--- config.mk ---
export PLATFORM = asap7
export DESIGN_NAME = seven_seg_scanner
export DESIGN_NICKNAME = d
export VERILOG_FILES = /design/src/rtl/seven_seg_scanner.sv
export SDC_FILE = /design/constraint.sdc
export NUM_CORES = 1
export LEC_CHECK = 0
export ABC_AREA = 1
export BUFFER_PORTS_ARGS = -buffer_cell BUFx4_ASAP7_75t_R
export CAP_MARGIN = 20
export CORE_MARGIN = 1
export CORE_UTILIZATION = 57
export CORNER = TC
export DETAILED_ROUTE_END_ITERATION = 12
export PLACE_DENSITY = 0.82
export REMOVE_ABC_BUFFERS = 1
export SYNTH_ARGS = -nofsm -noshare
export SYNTH_HDL_FRONTEND = slang
export SYNTH_SLANG_ARGS = --single-unit
--- constraint.sdc ---
# times in ps, capacitances in fF
create_clock -name clock -period 300 [get_ports clock]
set_input_delay 15 -clock clock [delete_from_list [all_inputs] [get_ports clock]]
set_output_delay 15 -clock clock [all_outputs]
set_load 2 [all_outputs]
--- src/rtl/seven_seg_scanner.sv ---
// seven_seg_scanner: time-multiplexed driver for a 4-digit common-anode
// seven-segment display. The div_clock input is synchronized and
// edge-detected in the clock domain. Each detected rising edge steps the
// digit scan. A new frame (value and dp_en) is latched at the start of every
// scan pass. Anodes, segments and decimal point are active-low and registered.
// Optional feature macro: SEVEN_SEG_LZ_BLANK_EN (leading-zero blanking).
module seven_seg_scanner #(
    parameter int unsigned SYNC_STAGES = 2
) (
    input  logic        clock,
    input  logic        reset,
    input  logic        div_clock,
    input  logic [15:0] value,
    input  logic [3:0]  dp_en,
    input  logic        blank,
    output logic [3:0]  anode,
    output logic [6:0]  segs,
    output logic        dp,
    output logic [1:0]  digit_sel
);

    typedef enum logic {
        IDLE = 1'b0,
        SCAN = 1'b1
    } state_t;

    logic [SYNC_STAGES-1:0] sync;
    logic                   prev;
    logic                   synced;
    logic                   tick;

    state_t      state, state_n;
    logic [1:0]  sel_n;
    logic [15:0] frame_val, frame_val_n;
    logic [3:0]  frame_dp, frame_dp_n;

    logic [3:0]  nibble;
    logic [6:0]  decoded;
    logic [3:0]  lz_dark;
    logic        show;
    logic [3:0]  anode_n;
    logic [6:0]  segs_n;
    logic        dp_n;

    // Synchronizer chain plus previous-value flop for rising-edge detection
    always_ff @(posedge clock or posedge reset) begin
        if (reset) begin
            sync <= '0;
            prev <= 1'b0;
        end else begin
            sync <= {sync[SYNC_STAGES-2:0], div_clock};
            prev <= synced;
        end
    end

    assign synced = sync[SYNC_STAGES-1];
    assign tick   = synced & ~prev;

    // Scan state register: FSM, current slot and latched frame
    always_ff @(posedge clock or posedge reset) begin
        if (reset) begin
            state     <= IDLE;
            digit_sel <= 2'd0;
            frame_val <= '0;
            frame_dp  <= '0;
        end else begin
            state     <= state_n;
            digit_sel <= sel_n;
            frame_val <= frame_val_n;
            frame_dp  <= frame_dp_n;
        end
    end

    // Next-state logic: first tick starts scanning, each wrap relatches the frame
    always_comb begin
        state_n     = state;
        sel_n       = digit_sel;
        frame_val_n = frame_val;
        frame_dp_n  = frame_dp;
        case (state)
            IDLE: begin
                if (tick) begin
                    state_n     = SCAN;
                    frame_val_n = value;
                    frame_dp_n  = dp_en;
                end
            end
            SCAN: begin
                if (tick) begin
                    sel_n = digit_sel + 2'd1;
                    if (digit_sel == 2'd3) begin
                        frame_val_n = value;
                        frame_dp_n  = dp_en;
                    end
                end
            end
            default: state_n = IDLE;
        endcase
    end

    // Nibble select and hex font decode for the current slot
    always_comb begin
        nibble = frame_val[3:0];
        case (digit_sel)
            2'd0: nibble = frame_val[3:0];
            2'd1: nibble = frame_val[7:4];
            2'd2: nibble = frame_val[11:8];
            2'd3: nibble = frame_val[15:12];
            default: nibble = frame_val[3:0];
        endcase
        decoded = 7'b1111111;
        case (nibble)
            4'h0: decoded = 7'b1000000;
            4'h1: decoded = 7'b1111001;
            4'h2: decoded = 7'b0100100;
            4'h3: decoded = 7'b0110000;
            4'h4: decoded = 7'b0011001;
            4'h5: decoded = 7'b0010010;
            4'h6: decoded = 7'b0000010;
            4'h7: decoded = 7'b1111000;
            4'h8: decoded = 7'b0000000;
            4'h9: decoded = 7'b0010000;
            4'hA: decoded = 7'b0001000;
            4'hB: decoded = 7'b0000011;
            4'hC: decoded = 7'b1000110;
            4'hD: decoded = 7'b0100001;
            4'hE: decoded = 7'b0000110;
            4'hF: decoded = 7'b0001110;
            default: decoded = 7'b1111111;
        endcase
    end

    // Leading-zero suppression mask; a digit with its decimal point set stays lit
    always_comb begin
        lz_dark = '0;
`ifdef SEVEN_SEG_LZ_BLANK_EN
        lz_dark[1] = (frame_val[15:4]  == 12'h000) && !frame_dp[1];
        lz_dark[2] = (frame_val[15:8]  == 8'h00)   && !frame_dp[2];
        lz_dark[3] = (frame_val[15:12] == 4'h0)    && !frame_dp[3];
`endif
    end

    // Pin values for the next edge: dark in IDLE, while blanked, or when suppressed
    always_comb begin
        show    = (state == SCAN) && !blank && !lz_dark[digit_sel];
        anode_n = '1;
        segs_n  = '1;
        dp_n    = 1'b1;
        if (show) begin
            anode_n = ~(4'b0001 << digit_sel);
            segs_n  = decoded;
            dp_n    = ~frame_dp[digit_sel];
        end
    end

    // Output register, refreshed every cycle
    always_ff @(posedge clock or posedge reset) begin
        if (reset) begin
            anode <= '1;
            segs  <= '1;
            dp    <= 1'b1;
        end else begin
            anode <= anode_n;
            segs  <= segs_n;
            dp    <= dp_n;
        end
    end

endmodule
==> results of run 1 <==
[cells in the mapped netlist]
cell type,count
AND2x2_ASAP7_75t_R,2
AND2x4_ASAP7_75t_R,1
AND3x1_ASAP7_75t_R,1
AO21x1_ASAP7_75t_R,25
AOI21x1_ASAP7_75t_R,9
AOI22x1_ASAP7_75t_R,1
BUFx12f_ASAP7_75t_R,2
BUFx2_ASAP7_75t_R,3
BUFx3_ASAP7_75t_R,2
DFFASRHQNx1_ASAP7_75t_R,38
INVx1_ASAP7_75t_R,27
INVx2_ASAP7_75t_R,4
INVx8_ASAP7_75t_R,1
NAND2x1_ASAP7_75t_R,8
NAND2x2_ASAP7_75t_R,7
NOR2x1_ASAP7_75t_R,36
NOR2x2_ASAP7_75t_R,6
NOR3x1_ASAP7_75t_R,7
OA211x2_ASAP7_75t_R,1
OA22x2_ASAP7_75t_R,1
OAI21x1_ASAP7_75t_R,13
OR3x1_ASAP7_75t_R,3
TIEHIx1_ASAP7_75t_R,1
XNOR2x2_ASAP7_75t_R,1
XOR2x2_ASAP7_75t_R,1
[per-stage QoR]
step                      worst slack, ps  hold WS (ps)
final                                26.6          1.41
after global routing                 15.9         0.758
after CTS                            27.4        0.0765
after detailed placement             29.6          27.6
after global placement               33.5          27.5
after floorplan                     -27.7          4.62
[where the power goes]
part | total, mW | internal [mW] | switching (mW) | leakage, nW
Sequential | 0.277 | 0.233 | 0.0448 | 6.81
Combinational | 0.523 | 0.220 | 0.303 | 19.5
Clock | 0.0913 | 0.0449 | 0.0464 | 0.955
Total | 0.891 | 0.497 | 0.394 | 27.2
[worst max-delay path by stage]
stage / startpoint / slack [ps] / depth (start not counted) / to
finish: digit_sel[1] / 27 / 9 / segs[1]
global route: digit_sel[1] / 16 / 10 / segs[1]
CTS: digit_sel[1] / 27 / 9 / segs[1]
detailed placement: digit_sel[1] / 30 / 10 / segs[1]
global placement: digit_sel[1] / 33 / 10 / segs[1]
floorplan: digit_sel[1] / -28 / 8 / segs[1]
[per-layer routing]
metal	routed length, um	vias up
M7	0	-
M6	0	0
M5	28	0
M4	49	23
M3	247	118
M2	174	1076
M1	-	831
[cell usage in the layout, fill, tap and decap left out, types with 2 or more instances in the layout]
| cell | Yosys | layout |
|---|---|---|
| NOR2x1_ASAP7_75t_R | 36 | 36 |
| NAND2x1_ASAP7_75t_R | 8 | 8 |
| NOR3x1_ASAP7_75t_R | 7 | 7 |
| INVx2_ASAP7_75t_R | 4 | 4 |
| BUFx6f_ASAP7_75t_R | 0 | 2 |
| NOR2x2_ASAP7_75t_R | 6 | 6 |
| NAND2x2_ASAP7_75t_R | 7 | 7 |
| AO21x1_ASAP7_75t_R | 25 | 25 |
| AOI21x1_ASAP7_75t_R | 9 | 9 |
| BUFx3_ASAP7_75t_R | 2 | 4 |
| TIEHIx1_ASAP7_75t_R | 1 | 38 |
| DFFASRHQNx1_ASAP7_75t_R | 38 | 38 |
| OAI21x1_ASAP7_75t_R | 13 | 13 |
| BUFx2_ASAP7_75t_R | 3 | 47 |
| BUFx4_ASAP7_75t_R | 0 | 37 |
| INVx1_ASAP7_75t_R | 27 | 27 |
| AND2x2_ASAP7_75t_R | 2 | 2 |
| BUFx10_ASAP7_75t_R | 0 | 2 |
| OR3x1_ASAP7_75t_R | 3 | 3 |
[what timing repair did]
| action | in CTS | in global routing |
|---|---|---|
| endpoints found under the hold margin | 21 | 18 |
| hold buffers | 24 | 18 |
| endpoints found under the setup margin | 0 | 0 |
| resized for setup | 0 | 0 |
[registers in the layout (all words and copies together), names as in the netlist]
| register | cells |
|---|---|
| frame_val | 16 |
| prev | 1 |
| sync | 2 |
| anode | 4 |
| dp | 1 |
| segs | 7 |
| state | 1 |
| digit_sel | 2 |
| frame_dp | 4 |
[cell type report]
class | instances | area, um^2 | share of cell area
Multi-Input combinational cell | 123 | 13.0 | 0.322
Tie cell | 38 | 1.66 | 0.0411
Inverter | 32 | 1.56 | 0.0386
Clock buffer | 7 | 0.773 | 0.0191
Tap cell | 52 | 1.52 | 0.0375
Sequential cell | 38 | 14.4 | 0.356
Timing Repair Buffer | 85 | 7.48 | 0.185
[worst max-delay path, delay by kind of cell (launching register included)]
family / cells / cell delay, ps
flops: 1 / 66
buf+inv: 3 / 69
compound gates: 2 / 29
simple gates: 4 / 88
[cell families after synthesis]
group / after synthesis / synth area share
other: 1 / 0.00146
AOI/OAI and AO/OA: 50 / 0.172
xor gates and xnor gates: 2 / 0.0107
buffers and inverters: 39 / 0.0828
and+or+nand+nor: 71 / 0.252
DFF: 38 / 0.481
==> flow_summary.json, run 1 <==
{
  "run_status": "finished clean",
  "die-area_um2": 85.5,
  "timing.reg2reg.setup_slack_ps": 27,
  "drc": 0,
  "cts_max_level": 2,
  "nets": 347,
  "clk-insertion-delay-late_ps": 53,
  "hp-class": "in2reg",
  "grt_pass1_wl_um": 825,
  "grt_use_m4": 0.0316,
  "critical_path_required_ps": 334,
  "ys_seq_area_frac": 0.481,
  "grt.total_usage": 0.0736,
  "clk_path_buf_depth": 2,
  "total_power_mw": 0.891,
  "fillers": 238,
  "cts_post_setup_buffers_inserted": 0,
  "core.rowCount": 26,
  "synth.lib_cells_used.distinct": 25,
  "yosysWarningCount": 1,
  "grt_use_m2": 0.157,
  "mappedNetlistArea_um2": 29.9,
  "grtUsagem3": 0.144,
  "tritoncts": "built",
  "place_inst": 326,
  "fin_crit_ps": 273,
  "drt_iter0_drc": 9,
  "final-instance-count-excl-fill": 375,
  "placed_cell_area_um2": 36.6,
  "yosysTopAreaCellShare": 0.481,
  "finalClockSkew_ps": 6.22,
  "cp_slowest_cell": "DFFASRHQNx1_ASAP7_75t_R",
  "fin_tns_setup_ps": 0,
  "pin_count_of_the_biggest_net_entering_global_routing": 41,
  "utilization": 0.802,
  "final_max_slew_viol_count": 0,
  "min-delay-start": "blank",
  "crit_path_max_incr_delay_ps": 66,
  "routed_wl_um": 499,
  "clock_sink_count": 38,
  "crit_path_end_kind": "flip-flop",
  "relSlewSlack": 0.492,
  "cp_max_fo": 7,
  "most_frequent_cp_cell": "NOR2x1_ASAP7_75t_R",
  "antenna_left": 0,
  "syn-instance-count": 201,
  "library_cell_occupying_the_most_area_in_the_post_synthesis_netlist": "DFFASRHQNx1_ASAP7_75t_R",
  "die_x_um": 9.25,
  "worstMarginPinSlew_ps": 163,
  "numPortBuffers": 37,
  "detailed_router_iteration_count_before_antenna_repair": 4,
  "global_placement_routability_congestion": 0.519,
  "rsz0062_at_grt": "false",
  "hold_violations": 0,
  "power_per_cell_area_nw_per_um2": 22100,
  "peakVddDrop_uv": 6180,
  "path_cells": "BUFx3 -> INVx2 -> NOR3x1 -> NOR2x1 -> AND2x2 -> NOR2x1 -> INVx1 -> AOI21x1 -> OAI21x1",
  "kind_of_launch_point_of_the_worst_setup_path": "flip-flop",
  "post_synthesis_average_cell_area_um2": 0.149,
  "cts_root_buffer": "BUFx2_ASAP7_75t_R",
  "core_um2": 50.4,
  "cts.clk_slew.worst_paths_ps": 34,
  "grt-ovfl-total": 0,
  "p_leak_nw": 27.2,
  "final.period_utilization": 0.911,
  "worstSetupPathType": "reg2reg",
  "regToRegEndpoint": "segs[1]",
  "rr_worst_depth": 9,
  "r2r_start": "digit_sel[1]",
  "syn_to_final_growth_pct": 35.0,
  "cts_inserted_buffers": 5,
  "grt_pass1_vias": 1836,
  "via_per_inst": 5.46,
  "number_of_max_cap_violations": 0,
  "worstHoldEndpoint": "anode[3]",
  "dr_total_vias": 2048,
  "worst_ep_arrival_time_ps": 307,
  "top_usage_layer": "M2",
  "max_freq_mhz": 3660,
  "num_io_pins": 38,
  "wire_per_inst_um": 1.33,
  "worstHoldPathCells": 3,
  "antenna_cells": 0,
  "number_of_synthesized_register_bits": 38,
  "die_h_um": 9.25,
  "timing.final.setup_violations": 0,
  "finish.instance_area_um2": 40.4,
  "dp.final_hpwl_um": 349,
  "ys_top_cells_by_area": "DFFASRHQNx1_ASAP7_75t_R, NOR2x1_ASAP7_75t_R, AO21x1_ASAP7_75t_R",
  "post_route_cells_drive_above_1_share": 0.362,
  "floorplan.initialDensity": 0.594
}
Power figures use the tool's default switching activity.
==> run 2: changes to the inputs <==
- CORE_UTILIZATION: 57 -> 40
- PLACE_DENSITY: 0.82 -> unset
==> flow_summary.json, run 2 (synthesized netlist as in run 1, its figures left out) <==
{
  "run_status": "finished clean",
  "core_um2": 71.9,
  "p_clk_frac": 0.087,
  "path_depth": 10,
  "pin_count_of_the_biggest_net_entering_global_routing": 41,
  "post_route_cells_drive_above_1_share": 0.367,
  "r2r_start": "digit_sel[1]",
  "floorplan.initialDensity": 0.417,
  "dp.final_hpwl_um": 355,
  "routed_wl_um": 466,
  "regMostFlops": "frame_val",
  "fillers": 401,
  "utilization": 0.564,
  "critical-path-top-delay-family": "simple AND/OR/NAND/NOR gates",
  "core.rowCount": 31,
  "cp_max_fo": 9,
  "critical_path_required_ps": 336,
  "relSlewSlack": 0.438,
  "nets": 347,
  "cts.clk_slew.worst_paths_ps": 41,
  "fin_tns_setup_ps": 0,
  "hp-class": "in2async",
  "antenna_left": 0,
  "cts_inserted_buffers": 5,
  "syn_to_final_growth_pct": 35.3,
  "die_h_um": 10.7,
  "wire_per_inst_um": 1.21,
  "finalClockSkew_ps": 6.53,
  "layout.area.seq_um2": 14.4,
  "crit_path_end_kind": "flip-flop",
  "crit_path_max_incr_delay_ps": 69,
  "rr_worst_depth": 10,
  "grt_pass1_vias": 2016,
  "global_placement_routability_congestion": 0.532,
  "design_internal_power_mw": 0.474,
  "switching_pwr_mw": 0.398,
  "path_cells": "BUFx3 -> NOR2x2 -> NAND2x2 -> INVx1 -> NOR2x1 -> NAND2x2 -> NOR2x1 -> INVx1 -> AOI21x1 -> OAI21x1",
  "peakVddDrop_uv": 4440,
  "clk_path_buf_depth": 2,
  "worstSetupPathType": "reg2reg",
  "die_x_um": 10.7,
  "clk-insertion-delay-late_ps": 56,
  "antenna_cells": 0,
  "grt_pass1_wl_um": 846,
  "num_io_pins": 38,
  "regToRegEndpoint": "segs[2]",
  "number_of_max_cap_violations": 0,
  "max_freq_mhz": 3530,
  "p_leak_nw": 26.9,
  "clock_sink_count": 38,
  "reg.largest.list": "frame_val: 16 flops, segs: 7 flops",
  "cts_root_buffer": "BUFx2_ASAP7_75t_R",
  "timing.final.setup_violations": 0,
  "cts_max_level": 2,
  "holdWs_ps": 5.09,
  "fin_crit_ps": 283,
  "via_per_inst": 5.10,
  "dr_total_vias": 1968,
  "sw_ratio": 0.456,
  "drt_iter0_drc": 27,
  "critical_path.startpoint": "digit_sel[1]",
  "cp_slowest_cell": "DFFASRHQNx1_ASAP7_75t_R",
  "postCtsResizedCells": 0,
  "worstMarginPinSlew_ps": 180,
  "drc": 0,
  "final_common_cell": "BUFx2_ASAP7_75t_R",
  "timing.critical_path.to": "segs[2]",
  "worst_ep_arrival_time_ps": 319,
  "grt.total_usage": 0.0572,
  "kind_of_launch_point_of_the_worst_setup_path": "flip-flop",
  "grt-ovfl-total": 0,
  "largest_register_ff_count": 16,
  "detailed_router_iteration_count_before_antenna_repair": 2,
  "comb_power_share": 0.598,
  "rsz0062_at_grt": "false",
  "seq_power_share": 0.315,
  "power_per_cell_area_nw_per_um2": 21500,
  "numPortBuffers": 37,
  "worstPathBufferInverterCount": 3,
  "multi_input_comb_area_um2": 13.0,
  "hold_violations": 0,
  "die-area_um2": 113,
  "mostFrequentLayoutCells": "BUFx2_ASAP7_75t_R, DFFASRHQNx1_ASAP7_75t_R, TIEHIx1_ASAP7_75t_R",
  "final.period_utilization": 0.945,
  "final_max_slew_viol_count": 0,
  "tritoncts": "built",
  "timing.reg2reg.setup_slack_ps": 17
}
-- run 2: changes by cell type in the layout (fill, tap and decap cells not counted), sizes merged --
cell  delta
INV      +3
BUF      -2
-- run 2: power by group through the flow --
stage / Combinational, mW / Clock [mW] / Sequential [mW]
6_report: 0.521 / 0.0756 / 0.275
2_1_floorplan: 0.401 / 0 / 0.300
4_1_cts: 0.526 / 0.0779 / 0.275
3_3_place_gp: 0.514 / 0 / 0.282
5_1_grt: 0.550 / 0.0809 / 0.278
3_5_place_dp: 0.516 / 0 / 0.281
-- run 2: final cells by class --
cell class	instances	area share
clock inverters	3	0.00612
clock buffers	5	0.00899
multi-input cells	123	0.321
well taps	62	0.0446
repair buffers	85	0.184
inverters	32	0.0388
flip-flops and latches	38	0.355
tie cells	38	0.0410
-- run 2: metrics by stage --
step,power (mW),instance area (um^2),setup WS [ps],instances
after CTS,0.879,40.5,16.9,386
after detailed placement,0.797,36.7,21.6,334
after global placement,0.795,36.7,26.7,334
final,0.871,40.5,16.6,386
after global routing,0.909,40.5,5.48,386
after floorplan,0.700,30.6,-27.7,231
-- run 2: worst min-delay path by stage --
stage / endpoint / slack [ps] / start / cells after the start
global placement: sync[0] / 28 / div_clock / 1
CTS: state / 6 / reset / 2
floorplan: sync[0] / 5 / div_clock / 0
global route: state / 7 / reset / 2
finish: digit_sel[1] / 5 / reset / 2
detailed placement: sync[0] / 28 / div_clock / 1
-- run 2: layer usage --
layer	up-vias	wire, um	track usage
M7	-	0	0
M6	0	0	0
M5	0	22	0.0233
M4	22	35	0.0227
M3	75	232	0.119
M2	1039	176	0.114
M1	832	-	-
-- run 2: what timing repair did --
action,4_1_cts,5_1_grt
setup buffers,0,0
endpoints found under the hold margin,25,0
hold buffers,44,0
==> run 3: changes to the inputs <==
==> constraint.sdc (replaced) <==
# times in ps, capacitances in fF
create_clock -name clock -period 300 [get_ports clock]
set_input_delay 0 -clock clock [delete_from_list [all_inputs] [get_ports clock]]
set_output_delay 0 -clock clock [all_outputs]
set_load 2 [all_outputs]
==> flow_summary.json, run 3 (synthesized netlist as in run 1, its figures left out) <==
{
  "run_status": "finished clean",
  "clk-insertion-delay-late_ps": 55,
  "num_io_pins": 38,
  "power_per_cell_area_nw_per_um2": 21700,
  "largest_register_ff_count": 16,
  "grt_pass1_vias": 2127,
  "holdWs_ps": 8.21,
  "switching_pwr_mw": 0.409,
  "sw_ratio": 0.447,
  "die_h_um": 10.7,
  "global_placement_routability_congestion": 0.532,
  "routed_wl_um": 486,
  "hold_violations": 0,
  "via_per_inst": 5.05,
  "comb_power_share": 0.617,
  "die_x_um": 10.7,
  "fin_crit_ps": 286,
  "fin_tns_setup_ps": 0,
  "core.rowCount": 31,
  "grt_pass1_wl_um": 882,
  "die-area_um2": 113,
  "drc": 0,
  "wire_per_inst_um": 1.19,
  "rsz0062_at_grt": "false",
  "p_clk_frac": 0.083,
  "pin_count_of_the_biggest_net_entering_global_routing": 41,
  "layout.area.seq_um2": 14.4,
  "finish.instance_area_um2": 42.2,
  "clock_sink_count": 38,
  "kind_of_launch_point_of_the_worst_setup_path": "flip-flop",
  "crit_path_end_kind": "flip-flop",
  "nets": 370,
  "peakVddDrop_uv": 4570,
  "cts.clk_slew.worst_paths_ps": 40,
  "worst_ep_arrival_time_ps": 325,
  "numPortBuffers": 37,
  "drt_iter0_drc": 22,
  "relSlewSlack": 0.433,
  "cts_inserted_buffers": 5,
  "pre_cts_ws_ps": 21.6,
  "clk_path_buf_depth": 2,
  "hp-class": "in2async",
  "final_common_cell": "BUFx2_ASAP7_75t_R",
  "cts_root_buffer": "BUFx2_ASAP7_75t_R",
  "worstMarginPinSlew_ps": 182,
  "timing.final.setup_violations": 0,
  "regMostFlops": "frame_val",
  "max_freq_mhz": 3490,
  "cts_max_level": 2,
  "dr_total_vias": 2066,
  "placed_cell_area_um2": 36.7,
  "seq_power_share": 0.300,
  "multi_input_comb_area_um2": 13.0,
  "core_um2": 71.9,
  "dp.final_hpwl_um": 355,
  "total_power_mw": 0.915,
  "tritoncts": "built",
  "grt.total_usage": 0.0595,
  "timing.final.ws_setup_ps": 13.9,
  "cp_max_fo": 40,
  "floorplan.initialDensity": 0.417,
  "number_of_max_cap_violations": 0,
  "detailed_router_iteration_count_before_antenna_repair": 2,
  "reg.largest.list": "frame_val: 16 flops, segs: 7 flops",
  "syn_to_final_growth_pct": 40.9,
  "worstSetupPathType": "reg2reg",
  "design_internal_power_mw": 0.506,
  "final.period_utilization": 0.954,
  "antenna_cells": 0,
  "post_route_cells_drive_above_1_share": 0.409,
  "fillers": 407,
  "finalClockSkew_ps": 5.98,
  "critical_path_required_ps": 339,
  "grt-ovfl-total": 0,
  "final_max_slew_viol_count": 0,
  "antenna_left": 0,
  "cts_post_setup_buffers_inserted": 0,
  "mostFrequentLayoutCells": "BUFx2_ASAP7_75t_R, DFFASRHQNx1_ASAP7_75t_R, TIEHIx1_ASAP7_75t_R",
  "p_leak_nw": 28.6
}
[run 3: cell count changes in the layout (fill, tap and decap cells not counted)]
cell	before	now
BUFx2_ASAP7_75t_R	49	72
[run 3: layout make-up]
class | count | share of cell area
Clock inverter | 3 | 0.00587
Inverter | 32 | 0.0373
Sequential cell | 38 | 0.341
Tie cell | 38 | 0.0394
Timing Repair Buffer | 108 | 0.216
Clock buffer | 5 | 0.00864
Multi-Input combinational cell | 123 | 0.308
Tap cell | 62 | 0.0428
[run 3: what timing repair did]
item                      4_1_cts  5_1_grt
hold buffers                   67        0
hold endpoints to repair       51        0
resized for setup               0        0
[run 3: layer usage]
| layer | vias to the layer above | wire length, um | track usage |
|---|---|---|---|
| M7 | - | 0 | 0 |
| M6 | 0 | 0 | 0 |
| M5 | 0 | 23 | 0.0240 |
| M4 | 22 | 35 | 0.0227 |
| M3 | 78 | 249 | 0.126 |
| M2 | 1088 | 179 | 0.117 |
| M1 | 878 | - | - |
[run 3: critical path: stages, from the launching register on]
cell,delay (ps)
DFFASRHQNx1_ASAP7_75t_R,67
BUFx3_ASAP7_75t_R,36
NOR2x2_ASAP7_75t_R,25
OA211x2_ASAP7_75t_R,37
BUFx6f_ASAP7_75t_R,31
NOR2x1_ASAP7_75t_R,19
AO21x1_ASAP7_75t_R,19
BUFx2_ASAP7_75t_R,18
[run 3: through the flow]
stage / instances / util
5_1_grt: 409 / 0.587
4_1_cts: 409 / 0.587
2_1_floorplan: 231 / -
6_report: 409 / 0.587
3_3_place_gp: 334 / 0.511
3_5_place_dp: 334 / 0.511
[run 3: path summary, 6_finish.rpt]
kind / start / to / slack, ps / depth (start not counted)
max reg2reg: digit_sel[1] / frame_val[14] / 14 / 7
max: digit_sel[1] / frame_val[14] / 14 / 7
min: reset / frame_dp[0] / 8 / 3
max in group asynchronous: reset / segs[0] / 214 / 3
min in group clock: div_clock / sync[0] / 13 / 5
min reg2reg: sync[0] / sync[1] / 47 / 1
[run 3: power by group through the flow]
stage	Sequential [mW]	Combinational (mW)	Clock (mW)
after detailed placement	0.281	0.516	0
final	0.275	0.565	0.0759
after CTS	0.275	0.568	0.0779
after global placement	0.282	0.514	0
after floorplan	0.300	0.401	0
after global routing	0.279	0.595	0.0810
